$ cat src/rtl/alu_bist.sv
// Built-in self-test engine for the Alu_riscv datapath: walks 14 opcodes x NUM_VECTORS
// operand vectors through the ALU and compares result/flag against an internal golden model.
module alu_bist #(
  parameter int          NUM_VECTORS   = 8,
  parameter int          SETTLE_CYCLES = 1,
  parameter logic [31:0] LFSR_SEED     = 32'hACE1_2468
) (
  input  logic        clk,
  input  logic        rst,
  input  logic        start_i,
  output logic [31:0] alu_a_o,
  output logic [31:0] alu_b_o,
  output logic [4:0]  alu_op_o,
  input  logic [31:0] alu_result_i,
  input  logic        alu_flag_i,
  output logic        busy_o,
  output logic        done_o,
  output logic        pass_o,
  output logic [7:0]  err_count_o,
  output logic [4:0]  fail_op_o,
  output logic [7:0]  fail_vec_o
);

  typedef enum logic [1:0] {
    S_IDLE  = 2'd0,
    S_DRIVE = 2'd1,
    S_CHECK = 2'd2,
    S_DONE  = 2'd3
  } state_t;

  localparam logic [31:0] LFSR_TAPS = 32'h8020_0003;
  localparam logic [4:0]  LAST_OP   = 5'd13;
  localparam logic [7:0]  LAST_IDX  = 8'(NUM_VECTORS - 1);
  localparam int          CW        = (SETTLE_CYCLES > 1) ? $clog2(SETTLE_CYCLES) : 1;
  localparam logic [CW-1:0] LAST_CNT = CW'(SETTLE_CYCLES - 1);

  state_t        state_q;
  logic [31:0]   lfsr_q;
  logic [7:0]    idx_q;
  logic [CW-1:0] cnt_q;
  logic [31:0]   alu_a_q;
  logic [31:0]   alu_b_q;
  logic [4:0]    alu_op_q;
  logic          busy_q;
  logic          done_q;
  logic          pass_q;
  logic [7:0]    err_q;
  logic [4:0]    fail_op_q;
  logic [7:0]    fail_vec_q;

  function automatic logic [31:0] lfsr_step(input logic [31:0] s);
    return s[0] ? ((s >> 1) ^ LFSR_TAPS) : (s >> 1);
  endfunction

  function automatic logic [31:0] vec_a(input logic [7:0] idx, input logic [31:0] lfsr);
    case (idx)
      8'd0:    return 32'h0000_0000;
      8'd1:    return 32'hFFFF_FFFF;
      8'd2:    return 32'h8000_0000;
      default: return lfsr;
    endcase
  endfunction

  function automatic logic [31:0] vec_b(input logic [7:0] idx, input logic [31:0] lfsr);
    case (idx)
      8'd0:    return 32'h0000_0000;
      8'd1:    return 32'h0000_0001;
      8'd2:    return 32'h7FFF_FFFF;
      8'd3:    return lfsr;
      default: return lfsr_step(lfsr);
    endcase
  endfunction

  // Returns {flag, result}; comparison ops mirror the flag into result[0].
  function automatic logic [32:0] golden(input logic [4:0] op, input logic [31:0] a,
                                         input logic [31:0] b);
    logic [31:0] r;
    logic        f;
    logic [4:0]  sh;
    r  = 32'h0;
    f  = 1'b0;
    sh = b[4:0];
    case (op)
      5'd0:  r = a + b;
      5'd1:  r = a - b;
      5'd2:  r = a ^ b;
      5'd3:  r = a | b;
      5'd4:  r = a & b;
      5'd5:  r = $signed(a) >>> sh;
      5'd6:  r = a >> sh;
      5'd7:  r = a << sh;
      5'd8:  f = $signed(a) < $signed(b);
      5'd9:  f = a < b;
      5'd10: f = $signed(a) >= $signed(b);
      5'd11: f = a >= b;
      5'd12: f = a == b;
      5'd13: f = a != b;
      default: f = 1'b0;
    endcase
    if (op >= 5'd8) r = {31'b0, f};
    return {f, r};
  endfunction

  logic [32:0] exp_d;
  logic        mismatch_d;
  logic [31:0] lfsr_d;
  logic [7:0]  idx_d;
  logic [4:0]  op_d;
  logic        last_idx_d;

  always_comb begin
    exp_d      = golden(alu_op_q, alu_a_q, alu_b_q);
    mismatch_d = (alu_result_i != exp_d[31:0]) || (alu_flag_i != exp_d[32]);
    lfsr_d     = (idx_q >= 8'd3) ? lfsr_step(lfsr_step(lfsr_q)) : lfsr_q;
    last_idx_d = (idx_q == LAST_IDX);
    idx_d      = last_idx_d ? 8'd0 : idx_q + 8'd1;
    op_d       = last_idx_d ? alu_op_q + 5'd1 : alu_op_q;
  end

  always_ff @(posedge clk) begin
    if (rst) begin
      state_q    <= S_IDLE;
      lfsr_q     <= LFSR_SEED;
      idx_q      <= 8'd0;
      cnt_q      <= '0;
      alu_a_q    <= 32'h0;
      alu_b_q    <= 32'h0;
      alu_op_q   <= 5'd0;
      busy_q     <= 1'b0;
      done_q     <= 1'b0;
      pass_q     <= 1'b0;
      err_q      <= 8'd0;
      fail_op_q  <= 5'd0;
      fail_vec_q <= 8'd0;
    end else begin
      case (state_q)
        S_IDLE: begin
          if (start_i) begin
            lfsr_q     <= LFSR_SEED;
            idx_q      <= 8'd0;
            cnt_q      <= '0;
            alu_a_q    <= 32'h0;
            alu_b_q    <= 32'h0;
            alu_op_q   <= 5'd0;
            busy_q     <= 1'b1;
            done_q     <= 1'b0;
            pass_q     <= 1'b0;
            err_q      <= 8'd0;
            fail_op_q  <= 5'd0;
            fail_vec_q <= 8'd0;
            state_q    <= S_DRIVE;
          end
        end
        S_DRIVE: begin
          if (cnt_q == LAST_CNT) state_q <= S_CHECK;
          else                   cnt_q   <= cnt_q + CW'(1);
        end
        S_CHECK: begin
          if (mismatch_d) begin
            if (err_q != 8'hFF) err_q <= err_q + 8'd1;
            // Zero errors so far means this is the first mismatch of the run.
            if (err_q == 8'd0) begin
              fail_op_q  <= alu_op_q;
              fail_vec_q <= idx_q;
            end
          end
          lfsr_q <= lfsr_d;
          cnt_q  <= '0;
          if (last_idx_d && alu_op_q == LAST_OP) begin
            state_q <= S_DONE;
          end else begin
            idx_q    <= idx_d;
            alu_op_q <= op_d;
            alu_a_q  <= vec_a(idx_d, lfsr_d);
            alu_b_q  <= vec_b(idx_d, lfsr_d);
            state_q  <= S_DRIVE;
          end
        end
        S_DONE: begin
          busy_q  <= 1'b0;
          done_q  <= 1'b1;
          pass_q  <= (err_q == 8'd0);
          state_q <= S_IDLE;
        end
        default: state_q <= S_IDLE;
      endcase
    end
  end

  assign alu_a_o     = alu_a_q;
  assign alu_b_o     = alu_b_q;
  assign alu_op_o    = alu_op_q;
  assign busy_o      = busy_q;
  assign done_o      = done_q;
  assign pass_o      = pass_q;
  assign err_count_o = err_q;
  assign fail_op_o   = fail_op_q;
  assign fail_vec_o  = fail_vec_q;

endmodule

$ cat config.mk
export PLATFORM = asap7
export DESIGN_NAME = alu_bist
export DESIGN_NICKNAME = d
export VERILOG_FILES = /design/src/rtl/alu_bist.sv
export SDC_FILE = /design/constraint.sdc
export NUM_CORES = 1
export LEC_CHECK = 0
export ABC_AREA = 1
export BUFFER_PORTS_ARGS = -buffer_cell BUFx2_ASAP7_75t_R
export CAP_MARGIN = 0
export CORE_ASPECT_RATIO = 0.8
export CORE_MARGIN = 2.5
export CORE_UTILIZATION = 60
export CORNER = TC
export CTS_BUF_LIST = BUFx16f_ASAP7_75t_R
export DETAILED_ROUTE_END_ITERATION = 7
export PLACE_DENSITY_LB_ADDON = 0.08
export SYNTH_ARGS = -nofsm -noshare
export SYNTH_HDL_FRONTEND = slang
export SYNTH_SLANG_ARGS = --single-unit
$ cat constraint.sdc
# times in ps, capacitances in fF
create_clock -name clk -period 780 [get_ports clk]
set_input_delay 156 -clock clk [delete_from_list [all_inputs] [get_ports clk]]
set_output_delay 156 -clock clk [all_outputs]
set_load 1 [all_outputs]
$ cat asap7_excerpts/config.mk
# Some lines of asap7/config.mk
# A value set with ?= is a default, which the design's own settings replace.
export DONT_USE_CELLS          = *x1p*_ASAP7* *xp*_ASAP7*
export DONT_USE_CELLS          += SDF* ICG*
export IO_PLACER_H             ?= M4
export IO_PLACER_V             ?= M5
export MIN_ROUTING_LAYER       ?= M2
export MIN_CLK_ROUTING_LAYER   ?= M4
export MAX_ROUTING_LAYER       ?= M7
$ cat asap7_excerpts/tech.lef
# Some lines of asap7/lef/asap7_tech_1x_201209.lef
LAYER M1
  TYPE ROUTING ;
  DIRECTION VERTICAL ;
  PITCH 0.036 ;
  WIDTH 0.018 ;
END M1
LAYER M2
  TYPE ROUTING ;
  DIRECTION HORIZONTAL ;
  WIDTH 0.018 ;
  PITCH 0.045 0.036 ;
END M2
LAYER M3
  TYPE ROUTING ;
  DIRECTION VERTICAL ;
  PITCH 0.036 ;
  WIDTH 0.018 ;
END M3
LAYER M4
  TYPE ROUTING ;
  DIRECTION HORIZONTAL ;
  PITCH 0.048 ;
  WIDTH 0.024 ;
END M4
LAYER M5
  TYPE ROUTING ;
  DIRECTION VERTICAL ;
  PITCH 0.048 ;
  WIDTH 0.024 ;
END M5
LAYER M6
  TYPE ROUTING ;
  DIRECTION HORIZONTAL ;
  PITCH 0.064 ;
  WIDTH 0.032 ;
END M6
LAYER M7
  TYPE ROUTING ;
  DIRECTION VERTICAL ;
  PITCH 0.064 ;
  WIDTH 0.032 ;
  TYPE ROUTING ;
  DIRECTION VERTICAL ;
END M7
# Some lines of asap7/lef/asap7sc7p5t_28_R_1x_220121a.lef
SITE asap7sc7p5t
  CLASS CORE ;
  SIZE 0.054 BY 0.270 ;
END asap7sc7p5t
$ cat asap7_excerpts/setRC.tcl
# Some lines of asap7/setRC.tcl
# kohm/um and fF/um, for estimates until the routed wires are extracted.
set_layer_rc -layer M2 -resistance 4.62311E-02 -capacitance 1.84542E-01
set_layer_rc -layer M3 -resistance 3.63251E-02 -capacitance 1.53955E-01
set_layer_rc -layer M4 -resistance 2.03083E-02 -capacitance 1.89434E-01
set_layer_rc -layer M5 -resistance 1.93005E-02 -capacitance 1.71593E-01
set_layer_rc -layer M6 -resistance 1.18619E-02 -capacitance 1.76146E-01
set_layer_rc -layer M7 -resistance 1.25311E-02 -capacitance 1.47030E-01
set_wire_rc -signal -resistance 3.23151E-02 -capacitance 1.73323E-01
set_wire_rc -clock -resistance 5.13971E-02 -capacitance 1.44549E-01
$ cat asap7_excerpts/cells.lib
/* Parts of the Liberty data used for synthesis and timing (excerpt, values as in the source). It
   holds, for a selection of cell families, the type with the most total area after synthesis. It
   also covers part of the worst setup path after synthesis. Some of that path's arcs have their
   delay table, in full. Of an arc's conditions, only those that set its delay on the path are kept.
   Further tables are examples, with their first few index points only. All files have the units and
   conditions of the first. Other cells, attributes and tables are omitted. */
/* asap7/lib/NLDM/asap7sc7p5t_AO_RVT_TT_nldm_211120.lib.gz */
library (asap7sc7p5t_AO_RVT_TT_nldm_211120) {
  delay_model : table_lookup;
  capacitive_load_unit (1,ff);
  leakage_power_unit : "1pW";
  time_unit : "1ps";
  voltage_unit : "1V";
  nom_temperature : 25;
  nom_voltage : 0.7;
  operating_conditions (PVT_0P7V_25C) {
    process : 1;
    temperature : 25;
    voltage : 0.7;
  }
  cell (AOI21x1_ASAP7_75t_R) {
    area : 0.11664;
    leakage_power () {
      value : 126.959;
    }
    pin (Y) {
      direction : output;
      function : "(!A1 * !B) + (!A2 * !B)";
      max_capacitance : 23.04;
    }
    pin (A1) {
      direction : input;
      capacitance : 1.11252;
    }
    pin (A2) {
      direction : input;
      capacitance : 0.963289;
    }
    pin (B) {
      direction : input;
      capacitance : 1.13437;
    }
  }
}
/* asap7/lib/NLDM/asap7sc7p5t_INVBUF_RVT_TT_nldm_220122.lib.gz */
library (asap7sc7p5t_INVBUF_RVT_TT_nldm_211120) {
  lu_table_template (delay_template_7x7_x1) {
    variable_1 : input_net_transition;
    variable_2 : total_output_net_capacitance;
  }
  cell (BUFx3_ASAP7_75t_R) {
    area : 0.08748;
    pin (Y) {
      direction : output;
      function : "A";
      max_capacitance : 92.16;
      timing () {
        related_pin : "A";
        timing_sense : positive_unate;
        timing_type : combinational;
        cell_rise (delay_template_7x7_x1) {
          index_1 ("5, 10, 20, 40, 80, 160, 320");
          index_2 ("1.44, 2.88, 5.76, 11.52, 23.04, 46.08, 92.16");
          values ( \
            "15.3359, 17.743, 21.9643, 29.8402, 45.2127, 75.7325, 136.685", \
            "17.108, 19.5031, 23.7218, 31.6066, 46.9681, 77.5072, 138.462", \
            "20.3993, 22.7706, 26.961, 34.7612, 50.1283, 80.6707, 141.619", \
            "25.6271, 28.069, 32.3295, 40.228, 55.5787, 85.9752, 146.954", \
            "32.6833, 35.2581, 39.5581, 47.4627, 62.842, 93.3083, 154.336", \
            "41.9449, 44.8229, 49.3642, 57.2867, 72.6131, 103.187, 164.469", \
            "53.6869, 56.99, 62.0785, 70.2437, 85.4655, 115.86, 176.886" \
          );
        }
      }
    }
    pin (A) {
      direction : input;
      capacitance : 0.62959;
    }
  }
}
/* asap7/lib/NLDM/asap7sc7p5t_OA_RVT_TT_nldm_211120.lib.gz */
library (asap7sc7p5t_OA_RVT_TT_nldm_211120) {
  cell (OAI21x1_ASAP7_75t_R) {
    area : 0.11664;
    leakage_power () {
      value : 140.085;
    }
    pin (Y) {
      direction : output;
      function : "(!A1 * !A2) + (!B)";
      max_capacitance : 46.08;
    }
    pin (A1) {
      direction : input;
      capacitance : 1.1124;
    }
    pin (A2) {
      direction : input;
      capacitance : 0.952497;
    }
    pin (B) {
      direction : input;
      capacitance : 1.25069;
    }
  }
}
/* asap7/lib/NLDM/asap7sc7p5t_SEQ_RVT_TT_nldm_220123.lib */
library (asap7sc7p5t_SEQ_RVT_TT_nldm_220123) {
  power_lut_template (passive_power_template_7x1) {
    variable_1 : input_transition_time;
  }
  cell (DFFHQNx1_ASAP7_75t_R) {
    area : 0.2916;
    leakage_power () {
      value : 229.737;
    }
    pin (QN) {
      direction : output;
      function : "IQN";
      max_capacitance : 46.08;
    }
    pin (CLK) {
      direction : input;
      capacitance : 0.474736;
      internal_power () {
        when : "(!D * !QN)";
        fall_power (passive_power_template_7x1) {
          index_1 ("5, 10");
          values ( \
            "0.573837, 0.570405" \
          );
        }
      }
    }
    pin (D) {
      direction : input;
      capacitance : 0.558822;
    }
    ff (IQN,IQNN) {
      clocked_on : "CLK";
      next_state : "!D";
    }
  }
}
/* asap7/lib/NLDM/asap7sc7p5t_SIMPLE_RVT_TT_nldm_211120.lib.gz */
library (asap7sc7p5t_SIMPLE_RVT_TT_nldm_211120) {
  lu_table_template (delay_template_7x7_x1) {
    variable_1 : input_net_transition;
    variable_2 : total_output_net_capacitance;
  }
  cell (FAx1_ASAP7_75t_R) {
    area : 0.20412;
    pin (CON) {
      direction : output;
      function : "(!A * !B) + (!A * !CI) + (!B * !CI)";
      max_capacitance : 46.08;
      timing () {
        related_pin : "B";
        timing_sense : negative_unate;
        timing_type : combinational;
        when : "(!A * CI)";
        cell_rise (delay_template_7x7_x1) {
          index_1 ("5, 10, 20, 40, 80, 160, 320");
          index_2 ("0.72, 1.44, 2.88, 5.76, 11.52, 23.04, 46.08");
          values ( \
            "20.7294, 26.5292, 37.8687, 60.2859, 104.902, 193.974, 371.953", \
            "22.0323, 27.8644, 39.2851, 61.7625, 106.419, 195.523, 373.518", \
            "25.1712, 31.0582, 42.4856, 65.0766, 109.92, 198.8, 376.758", \
            "31.3969, 37.3889, 48.8179, 71.462, 115.987, 204.983, 383.017", \
            "40.8673, 48.7859, 62.1696, 84.9943, 129.449, 218.753, 396.811", \
            "53.9354, 64.2032, 82.0379, 110.416, 156.685, 245.6, 424.186", \
            "71.8345, 85.1595, 108.977, 146.849, 206.758, 299.772, 477.498" \
          );
        }
      }
    }
    pin (SN) {
      direction : output;
      function : "(A * B * !CI) + (A * !B * CI) + (!A * B * CI) + (!A * !B * !CI)";
      max_capacitance : 46.08;
    }
    pin (A) {
      direction : input;
      capacitance : 1.82696;
    }
    pin (B) {
      direction : input;
      capacitance : 1.99671;
    }
    pin (CI) {
      direction : input;
      capacitance : 1.49446;
    }
  }
  cell (NAND2x1_ASAP7_75t_R) {
    area : 0.08748;
    pin (Y) {
      direction : output;
      function : "(!A) + (!B)";
      max_capacitance : 46.08;
      timing () {
        related_pin : "A";
        timing_sense : negative_unate;
        timing_type : combinational;
        cell_fall (delay_template_7x7_x1) {
          index_1 ("5, 10, 20, 40, 80, 160, 320");
          index_2 ("0.72, 1.44, 2.88, 5.76, 11.52, 23.04, 46.08");
          values ( \
            "7.47976, 9.5856, 13.7298, 21.9732, 38.4309, 71.3278, 137.124", \
            "8.81233, 10.9406, 15.108, 23.3538, 39.8414, 72.7334, 138.525", \
            "10.6367, 13.1409, 17.5877, 25.8649, 42.3261, 75.2554, 141.041", \
            "13.2224, 16.3091, 21.5071, 30.6774, 47.2905, 80.2345, 145.816", \
            "16.2852, 20.5129, 27.1652, 38.1793, 56.6533, 89.7456, 155.222", \
            "19.0939, 25.0875, 34.4201, 48.9438, 71.4605, 108.493, 174.931", \
            "19.7212, 28.5903, 42.0332, 62.3251, 92.2146, 137.981, 212.166" \
          );
        }
      }
    }
    pin (A) {
      direction : input;
      capacitance : 0.990183;
    }
    pin (B) {
      direction : input;
      capacitance : 0.990331;
    }
  }
}
**Yosys cells after proc, flatten, opt, wreduce, memory -nomap -nowiden**

Cells that the tools add are included.

- Output and inout port bits: 93
- Input bits: 36
- Logic and storage cells: 127
- Flip-flop bits (word level): 136

- Add/sub/neg operators: 6
- Multiplexer cells: 44
- Reduce and logical (&&, ||, !) cells: 17
- Bitwise gates (word level): 6
- $lt $le $gt $ge: 6
- Eq/ne operators: 32
- Shift-type cells: 3

Operator list:

| cell | number |
|---|---|
| $mux W32 | 9 |
| $pmux W32 S8 | 1 |
| $pmux W32 S2 | 3 |
| $pmux W32 S4 | 1 |
| $pmux W32 S3 | 1 |
| $ge A32 B32 Y1 | 2 |
| $lt A32 B32 Y1 | 2 |
| $ne A32 B32 Y1 | 2 |
| $mux W8 | 7 |
| $pmux W8 S2 | 3 |
| $add A32 B32 Y32 | 1 |
| $and A32 B32 Y32 | 1 |
| $eq A32 B32 Y1 | 1 |
| $or A32 B32 Y32 | 1 |
| $shl A32 B5 Y32 | 1 |
| $shr A32 B5 Y32 | 1 |
| $sshr A32 B5 Y32 | 1 |
| $sub A32 B32 Y32 | 1 |
| $xor A32 B32 Y32 | 1 |
| $eq A5 B4 Y1 const B | 6 |
| $mux W5 | 5 |
| $eq A5 B3 Y1 const B | 4 |
| $pmux W5 S2 | 2 |
| $add A8 B1 Y8 const B | 2 |
| other kinds (31) | 55 |

**Longest topological paths before layout**

- Depth in word-level cells: 10
- Mapped depth: 27
- Mapped depth without buffers: 25

**Worst setup path after synthesis**

No wires, ideal clock.

- Kind: reg-to-reg
- Start point: register alu_b_q[1], in the netlist alu_b_o[1]
- End point: register fail_op_q[0], in the netlist fail_op_o[0]
- Clock period less this slack: 646.2 ps
- Slack: 133.8 ps
- Data arrival time: 624.7 ps
- Data required time: 758.5 ps
- Stages on the path, launching flop included: 27
- Buffers on the path: 4
- Setup time: 21.5 ps
- Cell sequence: DFFHQNx1 -> BUFx3 -> INVx1 -> BUFx3 -> BUFx2 -> FAx1 -> INVx1 -> NAND2x1 -> AOI21x1 -> INVx1 -> OAI21x1 -> AOI21x1 -> OAI21x1 -> NAND2x1 -> NAND2x1 -> NAND2x1 -> OAI21x1 -> OR2x2 -> NAND2x1 -> NAND2x1 -> XNOR2x1 -> NAND3x1 -> NOR2x1 -> AOI21x1 -> BUFx6f -> NAND2x1 -> AOI21x1

- Longest elaborated chain between the ends: 7
- Elaborated cells between the ends (all ways): 22
- Classes of those cells: add/sub (2); order compare (4); eq/ne (5); shift (3); mux (3); bitwise (3); reduce/logical (2)

RTL lines:

| element | line | source |
|---|---|---|
| from (decl) | 42 | `logic [31:0] alu_b_q;` |
| from (signal assigned) | 175 | `alu_b_q <= vec_b(idx_d, lfsr_d);` |
| $sub A32 B32 Y32, or another cell as far along | 85 | `5'd1: r = a - b;` |
| $pmux W32 S8 / $pmux W1 S6 (equally long branches) | 83 | `case (op)` |
| $mux W32 | 100 | `if (op >= 5'd8) r = {31'b0, f};` |
| $ne A32 B32 Y1 | 113 | `mismatch_d = (alu_result_i != exp_d[31:0]) \|\| (alu_flag_i != exp_d[32]);` |
| $logic_or A1 B1 Y1 (*) | 113 |  |
| $ne A2 B2 Y1 (no source line) (*) | n/a |  |
| $reduce_and A4 Y1 (no source line) (*) | n/a |  |
| to (signal assigned) | 163 | `fail_op_q <= alu_op_q;` |
| to (decl) | 48 | `logic [4:0] fail_op_q;` |

Mark *: on every way between the ends. The rest lies on a longest branch, timed or not.
A chain may end at the register's enable or synchronous reset.

**Final worst setup path**

- Start point: register alu_b_q[2], in the netlist alu_b_o[2]
- End point: register fail_vec_q[4], in the netlist fail_vec_o[4]

- Longest elaborated chain between the ends: 7
- Elaborated cells between the ends (all ways): 22
- Classes of those cells: add/sub (2); order compare (4); eq/ne (5); shift (3); mux (3); bitwise (3); reduce/logical (2)

RTL lines:

| element | line | source |
|---|---|---|
| $sub A32 B32 Y32, or another cell as far along | 85 |  |
| $pmux W32 S8 / $pmux W1 S6 (equally long branches) | 83 |  |
| $mux W32 | 100 |  |
| $ne A32 B32 Y1 | 113 |  |
| $logic_or A1 B1 Y1 (*) | 113 |  |
| $ne A2 B2 Y1 (no source line) (*) | n/a |  |
| $reduce_and A4 Y1 (no source line) (*) | n/a |  |
| to (signal assigned) | 164 | `fail_vec_q <= idx_q;` |
| to (decl) | 49 | `logic [7:0] fail_vec_q;` |

Marks and branches as above.

**The excerpt's cells in the synthesized netlist**

Cells by type:

| library cell | number | total area (sq um) |
|---|---|---|
| DFFHQNx1 | 135 | 39.366 |
| OAI21x1 | 286 | 33.359 |
| AOI21x1 | 265 | 30.910 |
| NAND2x1 | 313 | 27.381 |
| BUFx3 | 37 | 3.237 |
| FAx1 | 2 | 0.408 |
| types not in the excerpt (41) | 1645 | 150.830 |
| total | 2683 | 285.491 |

**Cell delays on the worst setup path before layout**

No wires, ideal clock.

- Kind: reg-to-reg
- Clock arrival at the launching flip-flop: 0.0 ps

Arc by arc:

| library cell | pins | edge in and out | input slew (ps) | output load (fF) | arc delay (ps) | arrival at the output (ps) |
|---|---|---|---|---|---|---|
| DFFHQNx1 | CLK to QN | rise to rise | 0.0 | 2.17 | 54.1 | 54.1 |
| BUFx3 | A to Y | rise to rise | 31.1 | 7.78 | 32.7 | 86.8 |
| INVx1 | A to Y | rise to fall | 27.1 | 1.89 | 16.7 | 103.5 |
| BUFx3 | A to Y | fall to fall | 18.9 | 9.57 | 31.9 | 135.3 |
| BUFx2 | A to Y | fall to fall | 25.8 | 11.79 | 44.2 | 179.5 |
| FAx1 | B to CON | fall to rise | 43.5 | 2.79 | 49.2 | 228.7 |
| INVx1 | A to Y | rise to fall | 70.3 | 0.95 | 18.3 | 247.0 |
| NAND2x1 | A to Y | fall to rise | 21.1 | 1.52 | 19.4 | 266.5 |
| AOI21x1 | A2 to Y | rise to fall | 22.2 | 2.62 | 17.4 | 283.8 |
| INVx1 | A to Y | fall to rise | 25.3 | 0.95 | 14.0 | 297.8 |
| OAI21x1 | A2 to Y | rise to fall | 15.6 | 1.88 | 13.8 | 311.6 |
| AOI21x1 | A2 to Y | fall to rise | 19.5 | 3.82 | 26.3 | 338.0 |
| (+3 left out) | n/a | n/a | n/a | n/a | n/a | n/a |
| NAND2x1 | B to Y | fall to rise | 19.1 | 0.95 | 14.1 | 414.8 |
| OAI21x1 | A2 to Y | rise to fall | 18.2 | 1.48 | 13.2 | 428.0 |
| OR2x2 | B to Y | fall to fall | 18.5 | 0.99 | 25.8 | 453.8 |
| NAND2x1 | B to Y | fall to rise | 10.0 | 0.99 | 11.3 | 465.1 |
| NAND2x1 | A to Y | rise to fall | 17.3 | 1.52 | 12.8 | 477.8 |
| XNOR2x1 | B to Y | fall to fall | 14.9 | 1.21 | 22.5 | 500.4 |
| NAND3x1 | B to Y | fall to rise | 15.2 | 2.33 | 22.5 | 522.9 |
| NOR2x1 | B to Y | rise to fall | 33.5 | 1.92 | 20.1 | 543.0 |
| AOI21x1 | A2 to Y | fall to rise | 21.3 | 4.17 | 28.2 | 571.1 |
| BUFx6f | A to Y | rise to rise | 43.5 | 9.89 | 30.9 | 602.0 |
| NAND2x1 | B to Y | rise to fall | 19.6 | 0.96 | 11.1 | 613.1 |
| AOI21x1 | A2 to Y | fall to rise | 12.6 | 0.56 | 11.6 | 624.7 |

- Data arrival time: 624.7 ps
- Data required time: 758.5 ps
- Slack: 133.8 ps

==> qor.csv <==
stage,metric,value,unit
power_and_ir_drop,p_clk_share,30.3,%
min_path,hold_class,register to register,
power_and_ir_drop,p_per_area,3350,nW/µm²
final_layout,n_antenna_cell,0,
clock_network,cts_tree,built,
worst_setup_path,worstSetupStartpointType,register,
final_layout,nNetsFinal,2746,
sta,worst_pin_slew,233,ps
clock_network,cts_resized,0,
sta,maxClockFrequency,1420,MHz
floorplanning,die_w,29.4,µm
yosys,synth_flop_cell,DFFHQNx1,
yosys,ys_ff_latch,135,
sta,relSlewSlack,27.3,%
routing,drc,0,
grt,grt_max_degree,75,
routing,top_layer,M7,
yosys,synth_area,285,µm²
worst_setup_path,cp_max_fo,74,
routing,drt_first_pass_iters,7,
power_and_ir_drop,power.internal,0.573,mW
worst_setup_path,path_delay_family,simple AND/OR/NAND/NOR gates,
floorplanning,io_pins,129,
yosys,syn_avg_cell_area,0.106,µm²
grt,grt_first_pass_wirelength,13100,µm
worst_setup_path,crit_top_cell,NAND2x1,
sta,min_period_over_period,90.2,%
sta,rsz0062_at_grt,no,
sta,whs,63.9,ps
floorplanning,start_util,61.3,%
power_and_ir_drop,comb_power_share,45.1,%
grt,gr-usage-all-layers,14.6,%
sta,finalSetupViolCount,0,
flow_run,cap_violations,0,
yosys,synth.distinct_cells,47,
clock_network,cts_buffers,17,
sta,skew,10.6,ps
sta,hold_viol_final,0,
floorplanning,rows,71,
yosys,async_flop_share,0,%
routing,drt_wl_total,9120,µm
clock_network,clock_latency,66,ps
power_and_ir_drop,power_leakage,276,nW
clock_network,cts_setup_buffers,0,
yosys,syn_inst,2683,
clock_network,htree_num_levels,4,
placed_design,numPortBuffers,128,
worst_setup_path,critPathSlowestCell,DFFHQNx3,
yosys,yosysWarnings,1,
placed_design,place_hpwl,7350,µm
clock_network,cts_sinks,135,
sta,maxSlewViolCount,0,
routing,wl_m3,3950,µm
power_and_ir_drop,power.total,0.996,mW
grt,grt_overflow,0,
grt,grt_pass1_vias,21300,
clock_network,holdBufCountCts,0,
worst_setup_path,required,822,ps
routing,wl_m4,1810,µm
worst_setup_path,critical_path_buf_inv_count,4,
worst_setup_path,critical_path.max_stage_delay,76,ps
power_and_ir_drop,ir_worst_vdd,1.81,mV
worst_setup_path,crit_type,register to register,
power_and_ir_drop,power_frac_seq,24.7,%
routing,routedWlPerCell,3.18,µm
sta,finalSetupTns,0,ps
yosys,yosysTopAreaCellShare,13.8,%
routing,vias_per_cell,8.76,
routing,drtAntennaViolNets,0,
placed_design,routabilityCongestion,0.695,
final_layout,syn2layout_area_growth,4.11,%
yosys,ys_seq_area_share,13.8,%
yosys,synth_fp_nets,2721,
floorplanning,die-area,720,µm²
power_and_ir_drop,switching_share,42.5,%
clock_network,clock_path_buffers,2,
routing,drtIter0Drc,660,
clock_network,clkSlewWorstSetupHoldPaths,13,ps
worst_setup_path,endpoint_kind,register,
clock_network,clockRootBuffer,BUFx16f,
worst_setup_path,r2r_slack,77,ps
final_layout,drive_gt1_share,23.1,%
power_and_ir_drop,power.switching,0.423,mW
routing,route.layer.m2.wl,3060,µm
yosys,synth_top_cell_by_area,DFFHQNx1,
routing,num_vias,25100,
worst_setup_path,path_cells,BUFx6f -> NOR2x1 -> INVx1 -> NAND2x1 -> INVx1 -> OAI21x1 -> NAND2x1 -> NAND2x1 -> AND2x2 -> INVx1 -> AND3x1 -> OAI21x1 -> AOI21x1 -> NAND2x1 -> XOR2x2 -> NOR2x1 -> NAND3x1 -> NOR2x1 -> AOI21x1 -> NAND2x1 -> AOI21x1,
floorplanning,die_y,24.5,µm
yosys,synthTopCellsByArea,"DFFHQNx1, OAI21x1, AOI21x1",
run_status,status,completed,
floorplanning,design.core.area,466,µm²
worst_setup_path,worst_ep_arrival_time,746,ps
sta,min_period,703,ps
final_layout,fillers,2674,
-- cells in the mapped netlist (35+ instances only) --
master / n
AND2x2: 122
AOI21x1: 265
AOI221x1: 37
NAND2x1: 313
XOR2x2: 51
DFFHQNx1: 135
OR3x1: 46
BUFx2: 104
OA211x2: 35
AND3x1: 60
BUFx3: 37
NOR2x1: 309
INVx1: 320
OA21x2: 101
AO21x1: 195
OAI21x1: 286
-- kinds of logic after synthesis --
family,count (synthesis),share of synthesized area (%)
adder cells (fa/ha/maj),7,0.373
XOR/XNOR,77,4.34
AO/OA/AOI/OAI,990,39.7
buffers and inverters,515,10.5
AND/OR/NAND/NOR,959,31.4
flip-flops,135,13.8
-- worst paths after layout --
kind,startpoint,to,cells after the start
setup reg to reg,alu_b_o[2],fail_vec_o[4],21
setup / recovery,alu_b_o[2],fail_vec_o[4],21
hold reg to reg,fail_vec_o[6],fail_vec_o[6],3
hold / removal,fail_vec_o[6],fail_vec_o[6],3
-- cell usage in the layout, fill, tap and decap left out, types with 21 or more instances in the layout --
cell and instances:
XOR2x2 51, OR3x1 46, XNOR2x2 23, INVx2 33, BUFx2 128, AOI21x1 265, AND3x1 60, NAND2x1 313
NOR2x1 309, OAI21x1 286, AOI221x1 37, BUFx16f 21, OA211x2 35, DFFHQNx1 130, AND2x2 122, INVx1 315
OA21x2 101, AO21x1 195, AO221x1 34, BUFx3 36, NAND3x1 32
-- per-stage QoR --
step	instance area, µm²	std cells	worst slack [ps]	utilization, %
floorplan	285	2683	134	-
global placement	289	2831	111	62.1
detailed placement	289	2831	105	62.1
CTS	297	2863	97.6	63.8
global route	297	2863	58.3	63.8
finish	297	2863	76.5	63.8
-- final cells by class --
type	instances	area, µm²	area share [%]
Clock buffer	21	6.74	2.27
Sequential cell	135	39.5	13.3
Inverter	351	16.1	5.42
Tap cell	142	4.14	1.39
Clock inverter	11	1.15	0.388
Timing Repair Buffer	170	13.4	4.49
Multi-Input combinational cell	2033	216	72.8
-- tightest hold or removal path: cells and delay by family (launching register included) --
family | cells | cell delay [ps]
flops | 1 | 47
compound gates | 2 | 17
buf+inv | 1 | 12
-- flip-flops by register name, summed over array words and instances, names as in the netlist --
register	flops
alu_a_o	32
alu_b_o	32
alu_op_o	5
busy_o	1
done_o	1
err_count_o	8
fail_op_o	5
fail_vec_o	8
idx_q	8
lfsr_q	32
pass_o	1
state_q	2
-- routing by layer --
layer | global-route usage (%) | up-vias
M3 | 26.2 | 2433
M7 | 0 | -
M2 | 33.9 | 13400
M4 | 8.79 | 233
M1 | - | 8994
M6 | 0 | 2
M5 | 2.82 | 16
-- power by group through the flow --
stage | Sequential [mW] | Combinational [mW] | Clock (mW)
floorplan | 0.234 | 0.395 | 0
detailed placement | 0.250 | 0.441 | 0
finish | 0.246 | 0.449 | 0.301
global placement | 0.250 | 0.438 | 0
CTS | 0.245 | 0.442 | 0.301
global route | 0.246 | 0.462 | 0.308
Note: power is estimated with default switching activity, not from simulation.
